File: config.mk
export PLATFORM = asap7
export DESIGN_NAME = cpu_fetch_decode_flat
export DESIGN_NICKNAME = d
export VERILOG_FILES = /design/src/rtl/cpu_fetch_decode_if.sv /design/src/rtl/cpu_fetch_decode.sv /design/src/flat_wrapper.sv
export SDC_FILE = /design/constraint.sdc
export NUM_CORES = 1
export LEC_CHECK = 0
export BUFFER_PORTS_ARGS = -buffer_cell BUFx2_ASAP7_75t_R
export CELL_PAD_IN_SITES_DETAIL_PLACEMENT = 0
export CELL_PAD_IN_SITES_GLOBAL_PLACEMENT = 2
export CORE_UTILIZATION = 35
export CORNER = BC
export DETAILED_ROUTE_END_ITERATION = 12
export GPL_TIMING_DRIVEN = 0
export PLACE_DENSITY_LB_ADDON = 0.1
export REMOVE_ABC_BUFFERS = 1
export SYNTH_ARGS = -nofsm -noshare
export SYNTH_HDL_FRONTEND = slang
export SYNTH_SLANG_ARGS = --single-unit
File: constraint.sdc
# times in ps, capacitances in fF
create_clock -name clk -period 350 [get_ports clk]
set_input_delay 17.5 -clock clk [delete_from_list [all_inputs] [get_ports clk]]
set_output_delay 17.5 -clock clk [all_outputs]
set_load 2 [all_outputs]
File: src/rtl/cpu_fetch_decode_if.sv
// Shared opcode/operation definitions and the fetch/decode bus bundle.
// master = fetch/decode stage (drives memory reads and ALU issue); slave = memory + ALU.
package cpu_pkg;
  typedef enum logic [2:0] {
    Operation_ADD  = 3'd0,
    Operation_SUB  = 3'd1,
    Operation_NOR  = 3'd2,
    Operation_NAND = 3'd3,
    Operation_XOR  = 3'd4,
    Operation_XNOR = 3'd5
  } Operation;

  localparam logic [7:0] OP_HALT   = 8'h00;
  localparam logic [7:0] OP_ADD    = 8'h40;
  localparam logic [7:0] OP_SUB    = 8'h41;
  localparam logic [7:0] OP_ADD_C  = 8'h42;
  localparam logic [7:0] OP_SUB_C  = 8'h43;
  localparam logic [7:0] OP_ADD_I  = 8'h44;
  localparam logic [7:0] OP_SUB_I  = 8'h45;
  localparam logic [7:0] OP_ADD_IC = 8'h46;
  localparam logic [7:0] OP_SUB_IC = 8'h47;
  localparam logic [7:0] OP_NOR    = 8'h80;
  localparam logic [7:0] OP_NAND   = 8'h81;
  localparam logic [7:0] OP_XOR    = 8'h82;
  localparam logic [7:0] OP_XNOR   = 8'h83;
  localparam logic [7:0] OP_NOR_I  = 8'h84;
  localparam logic [7:0] OP_NAND_I = 8'h85;
  localparam logic [7:0] OP_XOR_I  = 8'h86;
  localparam logic [7:0] OP_XNOR_I = 8'h87;
endpackage

interface cpu_fetch_decode_if #(
  parameter int DATA_W = 8,
  parameter int ADDR_W = 8
);
  logic                  mem_rd;
  logic [ADDR_W-1:0]     mem_addr;
  logic [8+DATA_W-1:0]   mem_rdata;
  logic                  out_valid;
  logic                  out_ready;
  cpu_pkg::Operation     out_op;
  logic                  out_use_imm;
  logic                  out_use_carry;
  logic [DATA_W-1:0]     out_operand;

  modport master (
    output mem_rd, mem_addr,
    input  mem_rdata,
    output out_valid, out_op, out_use_imm, out_use_carry, out_operand,
    input  out_ready
  );

  modport slave (
    input  mem_rd, mem_addr,
    output mem_rdata,
    input  out_valid, out_op, out_use_imm, out_use_carry, out_operand,
    output out_ready
  );
endinterface

File: src/rtl/cpu_fetch_decode.sv
// Fetch/decode stage: FETCH -> WAIT -> ISSUE, out_valid 2 cycles after the fetch, one instr per 3+ cycles.
// Backpressure: ISSUE holds all out_* registered and stable until out_ready; stops on HALT or illegal opcode.
module cpu_fetch_decode
  import cpu_pkg::*;
#(
  parameter int DATA_W = 8,
  parameter int ADDR_W = 8
) (
  input  logic                 clk,
  input  logic                 rst_n,
  input  logic                 start_i,
  input  logic [ADDR_W-1:0]    pc_start_i,
  cpu_fetch_decode_if.master   bus,
  output logic                 busy_o,
  output logic                 halted_o,
  output logic                 illegal_o,
  output logic [ADDR_W-1:0]    illegal_pc_o
);

  typedef enum logic [2:0] {
    S_IDLE, S_FETCH, S_WAIT, S_ISSUE, S_HALTED, S_ERROR
  } state_e;

  state_e              state_q;
  logic [ADDR_W-1:0]   pc_q, pc_d;
  logic                mem_rd_q;
  logic [ADDR_W-1:0]   mem_addr_q;
  logic                out_valid_q;
  Operation            out_op_q;
  logic                out_imm_q, out_carry_q;
  logic [DATA_W-1:0]   out_operand_q;
  logic                halted_q, illegal_q;
  logic [ADDR_W-1:0]   illegal_pc_q;

  logic [7:0]          opc;
  logic                dec_legal;
  Operation            dec_op;
  logic                dec_imm, dec_carry;

  assign pc_d = pc_q + ADDR_W'(1);

  always_comb begin
    opc       = bus.mem_rdata[DATA_W +: 8];
    dec_legal = 1'b0;
    dec_op    = Operation_ADD;
    dec_imm   = opc[2];
    dec_carry = 1'b0;
    if (opc[5:3] == 3'b000) begin
      case (opc[7:6])
        2'b01: begin
          dec_legal = 1'b1;
          dec_op    = opc[0] ? Operation_SUB : Operation_ADD;
          dec_carry = opc[1];
        end
        2'b10: begin
          dec_legal = 1'b1;
          case (opc[1:0])
            2'b00:   dec_op = Operation_NOR;
            2'b01:   dec_op = Operation_NAND;
            2'b10:   dec_op = Operation_XOR;
            default: dec_op = Operation_XNOR;
          endcase
        end
        default: dec_legal = 1'b0;
      endcase
    end
  end

  always_ff @(posedge clk or negedge rst_n) begin
    if (!rst_n) begin
      state_q       <= S_IDLE;
      pc_q          <= '0;
      mem_rd_q      <= 1'b0;
      mem_addr_q    <= '0;
      out_valid_q   <= 1'b0;
      out_op_q      <= Operation_ADD;
      out_imm_q     <= 1'b0;
      out_carry_q   <= 1'b0;
      out_operand_q <= '0;
      halted_q      <= 1'b0;
      illegal_q     <= 1'b0;
      illegal_pc_q  <= '0;
    end else begin
      case (state_q)
        S_IDLE, S_HALTED, S_ERROR: begin
          if (start_i) begin
            state_q      <= S_FETCH;
            pc_q         <= pc_start_i;
            mem_rd_q     <= 1'b1;
            mem_addr_q   <= pc_start_i;
            halted_q     <= 1'b0;
            illegal_q    <= 1'b0;
            illegal_pc_q <= '0;
          end
        end
        S_FETCH: begin
          mem_rd_q <= 1'b0;
          state_q  <= S_WAIT;
        end
        S_WAIT: begin
          // HALT (0x00) is tested first: it is neither legal nor an error.
          if (opc == OP_HALT) begin
            state_q  <= S_HALTED;
            halted_q <= 1'b1;
          end else if (dec_legal) begin
            state_q       <= S_ISSUE;
            out_valid_q   <= 1'b1;
            out_op_q      <= dec_op;
            out_imm_q     <= dec_imm;
            out_carry_q   <= dec_carry;
            out_operand_q <= bus.mem_rdata[DATA_W-1:0];
          end else begin
            state_q      <= S_ERROR;
            illegal_q    <= 1'b1;
            illegal_pc_q <= pc_q;
          end
        end
        S_ISSUE: begin
          // Fetch of the next word is launched in the same edge as the transfer.
          if (bus.out_ready) begin
            out_valid_q <= 1'b0;
            pc_q        <= pc_d;
            mem_rd_q    <= 1'b1;
            mem_addr_q  <= pc_d;
            state_q     <= S_FETCH;
          end
        end
        default: state_q <= S_IDLE;
      endcase
    end
  end

  assign bus.mem_rd        = mem_rd_q;
  assign bus.mem_addr      = mem_addr_q;
  assign bus.out_valid     = out_valid_q;
  assign bus.out_op        = out_op_q;
  assign bus.out_use_imm   = out_imm_q;
  assign bus.out_use_carry = out_carry_q;
  assign bus.out_operand   = out_operand_q;
  assign busy_o            = (state_q == S_FETCH) || (state_q == S_WAIT) || (state_q == S_ISSUE);
  assign halted_o          = halted_q;
  assign illegal_o         = illegal_q;
  assign illegal_pc_o      = illegal_pc_q;

endmodule

File: src/flat_wrapper.sv
// flat-port wrapper written by rule: the top's interface ports become plain ports
module cpu_fetch_decode_flat import cpu_pkg::*;
#(
  parameter int DATA_W = 8,
  parameter int ADDR_W = 8
)
  (clk, rst_n, start_i, pc_start_i, busy_o, halted_o, illegal_o, illegal_pc_o, bus_mem_rd, bus_mem_addr, bus_mem_rdata, bus_out_valid, bus_out_op, bus_out_use_imm, bus_out_use_carry, bus_out_operand, bus_out_ready);
  cpu_fetch_decode_if #(.DATA_W(DATA_W), .ADDR_W(ADDR_W)) bus_i ();
  input  logic clk;
  input  logic rst_n;
  input  logic start_i;
  input  logic [ADDR_W-1:0] pc_start_i;
  output logic busy_o;
  output logic halted_o;
  output logic illegal_o;
  output logic [ADDR_W-1:0] illegal_pc_o;
  output wire logic [$bits(bus_i.mem_rd)-1:0] bus_mem_rd;
  output wire logic [$bits(bus_i.mem_addr)-1:0] bus_mem_addr;
  input wire logic [$bits(bus_i.mem_rdata)-1:0] bus_mem_rdata;
  output wire logic [$bits(bus_i.out_valid)-1:0] bus_out_valid;
  output wire logic [$bits(bus_i.out_op)-1:0] bus_out_op;
  output wire logic [$bits(bus_i.out_use_imm)-1:0] bus_out_use_imm;
  output wire logic [$bits(bus_i.out_use_carry)-1:0] bus_out_use_carry;
  output wire logic [$bits(bus_i.out_operand)-1:0] bus_out_operand;
  input wire logic [$bits(bus_i.out_ready)-1:0] bus_out_ready;
  assign bus_mem_rd = bus_i.mem_rd;
  assign bus_mem_addr = bus_i.mem_addr;
  assign bus_i.mem_rdata = bus_mem_rdata;
  assign bus_out_valid = bus_i.out_valid;
  assign bus_out_op = bus_i.out_op;
  assign bus_out_use_imm = bus_i.out_use_imm;
  assign bus_out_use_carry = bus_i.out_use_carry;
  assign bus_out_operand = bus_i.out_operand;
  assign bus_i.out_ready = bus_out_ready;
  cpu_fetch_decode #(.DATA_W(DATA_W), .ADDR_W(ADDR_W)) u_core (.clk(clk), .rst_n(rst_n), .start_i(start_i), .pc_start_i(pc_start_i), .bus(bus_i), .busy_o(busy_o), .halted_o(halted_o), .illegal_o(illegal_o), .illegal_pc_o(illegal_pc_o));
endmodule
==> run metrics, run 1 <==
WP data required=376 ps; HP Start=bus_mem_rdata[14]; CP Max Fanout=22; Hold WC Path Type=in2reg; DRT Wirelength=699 um; grt ovf=0; clk buf depth=2; Clk Latency, worst-skew pair=38 ps; CTS tree=built; Worst-Margin Slew=126 ps; Clock Pin Slew Worst Setup and Hold Paths=24 ps; CP max-delay cell=DFFASRHQNx1; Avg Inst Size Synth=0.135 um2; port bufs=61; htree depth=2; max-cap viol count=0; post-DR vias/cell=6.02; R2R Path Start=u_core.state_q[0]$_DFFE_PN0P_; clock share of power=11.6%; Cell Pwr Density=20400 mW/mm2; worst hold endpoint=u_core.bus.out_use_carry$_DFFE_PN0P_; Final Hold Viols=0; synthesized instance count=226; fin crit share=79.2%; Std-Cell Rows=34; flops & latches, synth=36; Max Clock Skew=3.28 ps; largest net degree at the start of global routing=37; kind of critical path=reg2reg; max_slew headroom=60.6%; type of origin of the critical path=register; Worst Reg-to-Reg Cells=4; Synth area leaders=DFFASRHQNx1, INVx1, OR3x1; post-route ant nets=0; Finish-stage setup viols=0; wire length of the first global-routing pass=1.14 mm; Iter 0 DRT Violations=43; pre-CTS worst setup slack=81.9 ps; layout cell share with drive strength beyond 1=38.4%; DRC=0; switching share of power=40.0%; post-DP HPWL=484 um; Total GRT Usage=6.99%; Distinct cells, synth=31; R2R Path End=u_core.bus.out_operand[2]$_DFFE_PN0P_; internal power=0.490 mW; drt pass-1 iters=3; status=complete, no violations; critical path buffer and inverter count=2; Slew Limit Fails=0; Final TNS setup=0 ps; fraction of registers with async set/reset=100%; area share of the largest cell type after synthesis=44.6%; # nets final=369; Worst setup EP type=register; drt wl/cell=1.71 um; Die ar.=129 um2; Comb power frac=51.2%; NetSw=0.326 mW; Worst path top cell family by delay=buffers and inverters; Tmin final=277 ps; yosys warns=1; worst path cell trace=INVx2 -> OR5x2 -> INVx1 -> AO21x1; Antenna Cells=0; io pins=62; FMAX=3610 MHz; initial core utilization=35.9%; Resize count post-CTS=0; Final GP Congestion=0.521; Lkg Pwr=19.3 nW; R2R setup slack=73 ps; leading area contributor after synthesis=DFFASRHQNx1; arrival time at the worst endpoint=303 ps; die height=11.3 um; dominant synthesized flop cell=DFFASRHQNx1; Die Width=11.3 um; Peak VDD IR=3.49 mV; Worst Slack Setup Final=72.8 ps; clk root buf=BUFx2; core footprint=85.3 um2; synthesized area=30.6 um2; vias in the first global route=2440; Seq/Total Area, Yosys=44.6%; Inserted Clock Buffers=5; hold-critical path depth=3; crit-path max cell delay=75 ps; # clock sinks=36; growth of design area from synthesis to finish=30.8%; Vias=2461; Flop pwr share=37.2%; RSZ-0062 raised after global routing=no
-- placed cells by master, fill, tap and decap left out, drive strengths merged, types with 5 or more instances in the layout --
| cell type | synthesis | layout |
|---|---|---|
| AND2 | 12 | 12 |
| AND3 | 12 | 12 |
| AO21 | 16 | 16 |
| AO22 | 7 | 7 |
| AOI22 | 7 | 7 |
| BUF | 13 | 93 |
| DFFASRHQN | 36 | 36 |
| INV | 41 | 41 |
| NOR2 | 10 | 10 |
| OA21 | 5 | 5 |
| OA211 | 11 | 11 |
| OAI21 | 6 | 6 |
| OR3 | 18 | 18 |
| OR4 | 10 | 10 |
| TIEHI | 1 | 36 |
-- timing repair --
action / in CTS / in global routing
setup endpoints to repair: 0 / 0
setup buffers: 0 / 0
endpoints found under the hold margin: 21 / 5
hold buffers: 20 / 5
-- metrics by stage --
step	area [um2]	utilization (%)	hold WS [ps]	instances	total power, mW
after global placement	37.5	43.9	32.3	377	0.721
after global routing	40.0	46.9	0.118	409	0.851
final	40.0	46.9	0.654	409	0.816
after floorplan	31.0	-	0.597	248	0.605
after CTS	39.6	46.5	0.216	404	0.822
after detailed placement	37.5	43.9	32.4	377	0.723
-- tightest hold or removal path, cell delays in order --
cell and delay (ps):
BUFx2 16, AOI211x1 12, OAI22x1 7
-- final cells by class --
cell class | instances | area, um2
fillers | 506 | 45.3
multi-input cells | 135 | 14.0
flip-flops and latches | 36 | 13.6
repair buffers | 86 | 6.27
well taps | 68 | 1.98
inverters | 41 | 1.82
tie cells | 36 | 1.57
clock buffers | 7 | 0.714
-- routing by layer --
layer  up-vias  track usage, %  share of wire, %  wire length [um]
M1         969               -                 -                 -
M2        1331            15.1                38               266
M3         124            14.4                48               334
M4          37            2.18               8.9                62
M5           0            2.47               5.2                36
M6           0               0                 0                 0
M7           -               0                 0                 0
-- Yosys cell counts (2+ instances only) --
| master | count |
|---|---|
| AND2x2 | 12 |
| OR4x1 | 9 |
| OA22x2 | 2 |
| OA21x2 | 5 |
| NAND2x1 | 4 |
| AOI21x1 | 2 |
| OAI21x1 | 6 |
| DFFASRHQNx1 | 36 |
| AO22x1 | 7 |
| OA211x2 | 11 |
| AND3x1 | 12 |
| NOR2x1 | 10 |
| AOI22x1 | 7 |
| OR5x1 | 3 |
| OR3x1 | 17 |
| AO21x1 | 16 |
| INVx1 | 39 |
| BUFx3 | 4 |
| OR2x2 | 2 |
| INVx2 | 2 |
| BUFx2 | 8 |
| OAI22x1 | 3 |
-- worst max-delay path by stage --
stage,slack [ps],to,startpoint,cells past startpoint
5_1_grt,66,u_core.bus.out_operand[2]$_DFFE_PN0P_,u_core.state_q[0]$_DFFE_PN0P_,4
3_5_place_dp,82,u_core.bus.out_operand[2]$_DFFE_PN0P_,u_core.state_q[0]$_DFFE_PN0P_,4
6_report,73,u_core.bus.out_operand[2]$_DFFE_PN0P_,u_core.state_q[0]$_DFFE_PN0P_,4
4_1_cts,78,u_core.bus.out_operand[2]$_DFFE_PN0P_,u_core.state_q[0]$_DFFE_PN0P_,4
3_3_place_gp,83,u_core.bus.out_operand[2]$_DFFE_PN0P_,u_core.state_q[0]$_DFFE_PN0P_,4
2_1_floorplan,122,u_core.bus.out_op[0]$_DFFE_PN0P_,u_core.state_q[0]$_DFFE_PN0P_,4
-- registers in the layout, indices dropped and copies added (netlist names) --
signal / cells
u_core.bus.out_op: 3
u_core.bus.mem_rd: 1
u_core.pc_q: 8
u_core.bus.out_use_carry: 1
u_core.state_q: 3
u_core.halted_o: 1
u_core.bus.out_operand: 8
u_core.bus.out_use_imm: 1
u_core.illegal_pc_o: 8
u_core.bus.out_valid: 1
u_core.illegal_o: 1
-- power by group through the flow --
stage               Clock [mW]  Sequential, mW  Combinational [mW]
global route             0.101           0.309               0.441
global placement             0           0.308               0.413
CTS                     0.0975           0.304               0.421
finish                  0.0949           0.303               0.417
detailed placement           0           0.309               0.414
floorplan                    0           0.297               0.308
-- kinds of logic (layout without fill, tap and decap cells) --
kind of cell / after synthesis / count (layout) / synth area share, %
and+or+nand+nor: 73 / 73 / 22.0
AOI/OAI and AO/OA: 61 / 61 / 23.2
buffers and inverters: 54 / 134 / 9.49
DFF: 36 / 36 / 44.6
other: 1 / 36 / 0.143
xor gates and xnor gates: 1 / 1 / 0.572
Power figures use the tool's default switching activity.
==> run 2, diff against run 1 <==
--- a/config.mk
+++ b/config.mk
@@ -5,10 +5,11 @@
 export SDC_FILE = /design/constraint.sdc
 export NUM_CORES = 1
 export LEC_CHECK = 0
+export ABC_AREA = 1
 export BUFFER_PORTS_ARGS = -buffer_cell BUFx2_ASAP7_75t_R
 export CELL_PAD_IN_SITES_DETAIL_PLACEMENT = 0
 export CELL_PAD_IN_SITES_GLOBAL_PLACEMENT = 2
-export CORE_UTILIZATION = 35
+export CORE_UTILIZATION = 34
 export CORNER = BC
 export DETAILED_ROUTE_END_ITERATION = 12
 export GPL_TIMING_DRIVEN = 0
==> constraint.sdc (replaced) <==
# times in ps, capacitances in fF
create_clock -name clk -period 290 [get_ports clk]
set_input_delay 14.5 -clock clk [delete_from_list [all_inputs] [get_ports clk]]
set_output_delay 14.5 -clock clk [all_outputs]
set_load 2 [all_outputs]
==> run 2 against run 1 <==
Wire length fell by 12%. Worst hold slack improved by 1.9 ps. Sequential cell count unchanged. Sequential share of layout area shrank 1.5 points. Core utilization decreased by 0.53 points. Largest power group unchanged.
==> run metrics, run 2 <==
Die ar.=134 um2; area of the multi-input gates=14.7 um2; Total GRT Usage=5.95%; Worst setup EP type=register; dominant synthesized flop cell=DFFASRHQNx1; Tmin final=248 ps; internal power=0.592 mW; Std-Cell Rows=35; Final TNS setup=0 ps; initial core utilization=34.7%; io pins=62; Compound-Gate Fraction of Synth Area=19.0%; Max Clock Skew=3.31 ps; commonest non-fill, non-tap cell in the layout=BUFx2; post-DR vias/cell=5.23; wire length of the first global-routing pass=1.03 mm; max-cap viol count=0; Worst Hold Slack=2.54 ps; Hold WC Path Type=in2async; # clock sinks=36; Final Hold Viols=0; WP data required=316 ps; fin crit share=85.5%; core footprint=90.3 um2; Antenna Cells=0; synthesized instance count=240; Slew Limit Fails=0; DP Area=38.7 um2; RSZ-0062 raised after global routing=no; top cells by count, synth=INVx1, DFFASRHQNx1, NAND2x1; Clock Pin Slew Worst Setup and Hold Paths=27 ps; Peak VDD IR=4.15 mV; yosys warns=1; status=complete, no violations; fin area=41.9 um2; Comb power frac=55.4%; synthesized area=31.3 um2; fill cell count=537; Synth area leaders=DFFASRHQNx1, NAND2x1, NOR2x1; Worst Slack Setup Final=42.0 ps; flops & latches, synth=36; Vias=2315; adder-cell area share of the yosys netlist=0%; area share of the largest cell type after synthesis=43.6%; leading area contributor after synthesis=DFFASRHQNx1; die height=11.6 um; clock share of power=10.4%; arrival time at the worst endpoint=274 ps; most frequent cell after synthesis=INVx1; R2R setup slack=42 ps; Post-CTS Hold Fix Bufs=34; xor/xnor share of the synthesized area=1.54%; growth of design area from synthesis to finish=33.8%; Flop pwr share=34.2%; drt wl/cell=1.39 um; clk root buf=BUFx2; fraction of registers with async set/reset=100%; max_slew headroom=61.0%; register area=13.6 um2; Distinct cells, synth=24; Seq/Total Area, Yosys=43.6%; type of origin of the critical path=register; Inserted Clock Buffers=5; setup bufs post-CTS=0; kind of critical path=reg2reg; Clk Latency, worst-skew pair=39 ps; Final GP Congestion=0.527; htree depth=2; largest family of logic cells by synthesized area=simple AND/OR/NAND/NOR gates; Avg Inst Size Synth=0.130 um2; vias in the first global route=2254; NetSw=0.482 mW; Finish-stage setup viols=0; layout cell share with drive strength beyond 1=33.5%; clk buf depth=2; FMAX=4030 MHz; post-route ant nets=0; drt pass-1 iters=2; switching share of power=44.9%; port bufs=61; Lkg Pwr=20.1 nW; # nets final=400; CP Max Fanout=14; DRC=0; Cell Pwr Density=25600 mW/mm2; Worst-Margin Slew=125 ps; Simple-Gate Fraction of Synth Area=26.3%; Iter 0 DRT Violations=48; commonest non-fill, non-tap cells in the layout=BUFx2, INVx1, DFFASRHQNx1, TIEHIx1, NAND2x1; post-DP HPWL=453 um; grt ovf=0; DRT Wirelength=616 um; CTS tree=built; Resize count post-CTS=0; pre-CTS worst setup slack=43.3 ps; largest net degree at the start of global routing=37; Die Width=11.6 um
run 2: cell types whose count changed after synthesis, moves of 8 or more:
cell	change
OA211x2	-11
BUFx2	-8
OR4x1	-8
NOR2x1	+20
AOI21x1	+8
OAI21x1	+16
NAND2x1	+30
OR3x1	-16
run 2: logic make-up after synthesis:
group / Yosys count
AND/OR/NAND/NOR: 87
buffers and inverters: 56
AO/OA/AOI/OAI: 57
other: 1
XOR/XNOR: 3
flip-flops: 36
run 2: final cells by class:
cell class,count,share of cell area [%]
Clock buffer,7,1.46
Multi-Input combinational cell,147,35.0
Clock inverter,1,0.209
Inverter,51,5.60
Tie cell,36,3.76
Sequential cell,36,32.6
Timing Repair Buffer,95,16.5
Tap cell,70,4.87
run 2: worst max-delay path, cell delays in order, from the launching register on:
cell and delay (ps):
DFFASRHQNx1 66, NAND2x2 23, NOR2x1 42, NAND2x1 32
NAND2x2 26, INVx2 22, AOI21x1 11, NOR2x1 8
run 2: final timing paths:
path / cells past startpoint / endpoint / start
min: 2 / u_core.bus.out_op[2]$_DFFE_PN0P_ / rst_n
max in group asynchronous: 2 / u_core.state_q[0]$_DFFE_PN0P_ / rst_n
min in group clk: 4 / u_core.halted_o$_DFFE_PN0P_ / start_i
min reg2reg: 1 / u_core.bus.mem_rd$_DFFE_PN0P_ / u_core.bus.mem_rd$_DFFE_PN0P_
max reg2reg: 7 / u_core.pc_q[7]$_DFFE_PN0P_ / u_core.state_q[2]$_DFFE_PN0P_
max: 7 / u_core.pc_q[7]$_DFFE_PN0P_ / u_core.state_q[2]$_DFFE_PN0P_
run 2: per-layer routing:
layer | track usage [%] | wire, um | vias up
M1 | - | - | 962
M2 | 13.9 | 261 | 1205
M3 | 11.0 | 270 | 112
M4 | 2.34 | 55 | 36
M5 | 2.11 | 28 | 0
M6 | 0 | 0 | 0
M7 | 0 | 0 | -
run 2: per-stage QoR:
step,util [%],std cells,total power [mW]
after detailed placement,42.9,401,0.966
after global routing,46.4,443,1.13
after global placement,42.9,401,0.965
final,46.4,443,1.07
after CTS,46.4,443,1.09
after floorplan,-,270,0.818
run 2: power groups by stage:
stage | Sequential [mW] | Clock, mW | Combinational, mW
global placement | 0.373 | 0 | 0.591
finish | 0.367 | 0.112 | 0.595
floorplan | 0.368 | 0 | 0.450
global route | 0.374 | 0.122 | 0.630
detailed placement | 0.374 | 0 | 0.592
CTS | 0.368 | 0.116 | 0.604
==> run 3, diff against run 2 <==
--- a/config.mk
+++ b/config.mk
@@ -9,7 +9,7 @@
 export BUFFER_PORTS_ARGS = -buffer_cell BUFx2_ASAP7_75t_R
 export CELL_PAD_IN_SITES_DETAIL_PLACEMENT = 0
 export CELL_PAD_IN_SITES_GLOBAL_PLACEMENT = 2
-export CORE_UTILIZATION = 34
+export CORE_UTILIZATION = 35
 export CORNER = BC
 export DETAILED_ROUTE_END_ITERATION = 12
 export GPL_TIMING_DRIVEN = 0
==> constraint.sdc (replaced) <==
# times in ps, capacitances in fF
create_clock -name clk -period 300 [get_ports clk]
set_input_delay 15 -clock clk [delete_from_list [all_inputs] [get_ports clk]]
set_output_delay 15 -clock clk [all_outputs]
set_load 2 [all_outputs]
==> run 3 against run 2 <==
Critical path depth unchanged. Total power down 3.1%. Via count down 1.3%. Highest routed layer unchanged. Register-to-register slack better by 10 ps. Clock-buffer cell count unchanged.
==> run metrics, run 3 (synthesis gave the netlist of run 2 again) <==
Die Width=11.5 um; layout cell share with drive strength beyond 1=33.3%; Worst setup EP type=register; M3 Wirelength=273 um; initial core utilization=36.3%; pre-CTS worst setup slack=54.5 ps; Worst Slack Setup Final=52.2 ps; Clock Pin Slew Worst Setup and Hold Paths=24 ps; fin crit share=82.6%; Worst-Margin Slew=123 ps; status=complete, no violations; htree depth=2; type of origin of the critical path=register; Slew Limit Fails=0; post-route ant nets=0; Inserted Clock Buffers=5; Layout Cells excl Fill=440; Vias=2286; worst path cell trace=NAND2x2 -> NOR2x1 -> NAND2x1 -> NAND2x2 -> INVx2 -> AOI21x1 -> NOR2x1; commonest non-fill, non-tap cells in the layout=BUFx2, INVx1, DFFASRHQNx1, TIEHIx1, NAND2x1; post-DR vias/cell=5.20; grt ovf=0; kind of critical path=reg2reg; crit-path max cell delay=66 ps; # nets final=400; M3 usage=10.5%; Total GRT Usage=5.74%; largest net degree at the start of global routing=37; commonest non-fill, non-tap cell in the layout=BUFx2; Final GP Congestion=0.527; placed insts=399; post-DP HPWL=441 um; M4 Use GR=2.10%; clk root buf=BUFx2; Iter 0 DRT Violations=73; Die ar.=131 um2; max_slew headroom=61.5%; clk buf depth=2; CTS tree=built; Lkg Pwr=20.2 nW; io pins=62; core footprint=86.3 um2; DRT Wirelength=599 um; vias in the first global route=2134; Total Power=1.04 mW; Clk Latency, worst-skew pair=38 ps; Peak VDD IR=4.11 mV; max-cap viol count=0; grt peak-use layer=M2; wire length of the first global-routing pass=986 um; critical path buffer and inverter count=1; growth of design area from synthesis to finish=33.7%; drt pass-1 iters=2; die height=11.5 um; Max Clock Skew=3.44 ps; CP max-delay cell=DFFASRHQNx1; drt wl/cell=1.36 um; arrival time at the worst endpoint=273 ps; RSZ-0062 raised after global routing=no; Final TNS setup=0 ps; M2 Track Usage GR=13.2%; Final Hold Viols=0; WP data required=326 ps; Worst Hold Slack=4.86 ps; CP Max Fanout=14; # clock sinks=36; Worst path top cell family by delay=simple AND/OR/NAND/NOR gates; WL M2=254 um; Hold WC Path Type=in2async; Tmin final=248 ps; Finish-stage setup viols=0; Std-Cell Rows=34; DRC=0; FMAX=4040 MHz; Cell Pwr Density=24900 mW/mm2; port bufs=61; Antenna Cells=0; Resize count post-CTS=0; M4 wire len=39 um
[run 3: path summary, 6_finish.rpt]
path	startpoint	to	slack (ps)	depth (start not counted)
setup / recovery	u_core.state_q[2]$_DFFE_PN0P_	u_core.pc_q[7]$_DFFE_PN0P_	52	7
hold / removal	rst_n	u_core.pc_q[1]$_DFFE_PN0P_	5	2
setup reg to reg	u_core.state_q[2]$_DFFE_PN0P_	u_core.pc_q[7]$_DFFE_PN0P_	52	7
hold reg to reg	u_core.bus.mem_rd$_DFFE_PN0P_	u_core.bus.mem_rd$_DFFE_PN0P_	39	1
max in group asynchronous	rst_n	u_core.bus.out_use_imm$_DFFE_PN0P_	267	2
min in group clk	bus_mem_rdata[13]	u_core.state_q[2]$_DFFE_PN0P_	9	5
[run 3: layer usage]
| metal | vias to the layer above | share of wire [%] |
|---|---|---|
| M2 | 1201 | 42 |
| M5 | 0 | 5.3 |
| M3 | 88 | 46 |
| M4 | 36 | 6.5 |
| M6 | 0 | 0 |
| M7 | - | 0 |
| M1 | 961 | - |
[run 3: area by class of cell]
class	instances	area [um2]
sequential	36	13.6
clock buffer	7	0.714
tie	36	1.57
fill	506	44.4
tap	68	1.98
inverter	51	2.35
multi-input combinational	147	14.7
timing repair buffer	95	6.93
[run 3: metrics by stage]
stage,cell area [um2],util (%)
finish,41.8,48.5
global route,41.8,48.5
CTS,41.3,47.9
detailed placement,38.7,44.8
global placement,38.7,44.8
floorplan,32.2,-
[run 3: where the power goes]
group | switching (mW) | internal [mW] | leakage (nW) | total, mW
registers | 0.0673 | 0.288 | 4.09 | 0.355
clock network | 0.0591 | 0.0524 | 0.522 | 0.112
logic | 0.334 | 0.240 | 15.5 | 0.574
total | 0.461 | 0.581 | 20.2 | 1.04
[run 3: what timing repair did]
item | CTS | global route
setup buffers | 0 | 0
endpoints found under the setup margin | 0 | 0
hold endpoints to repair | 39 | 8
hold buffers | 27 | 7
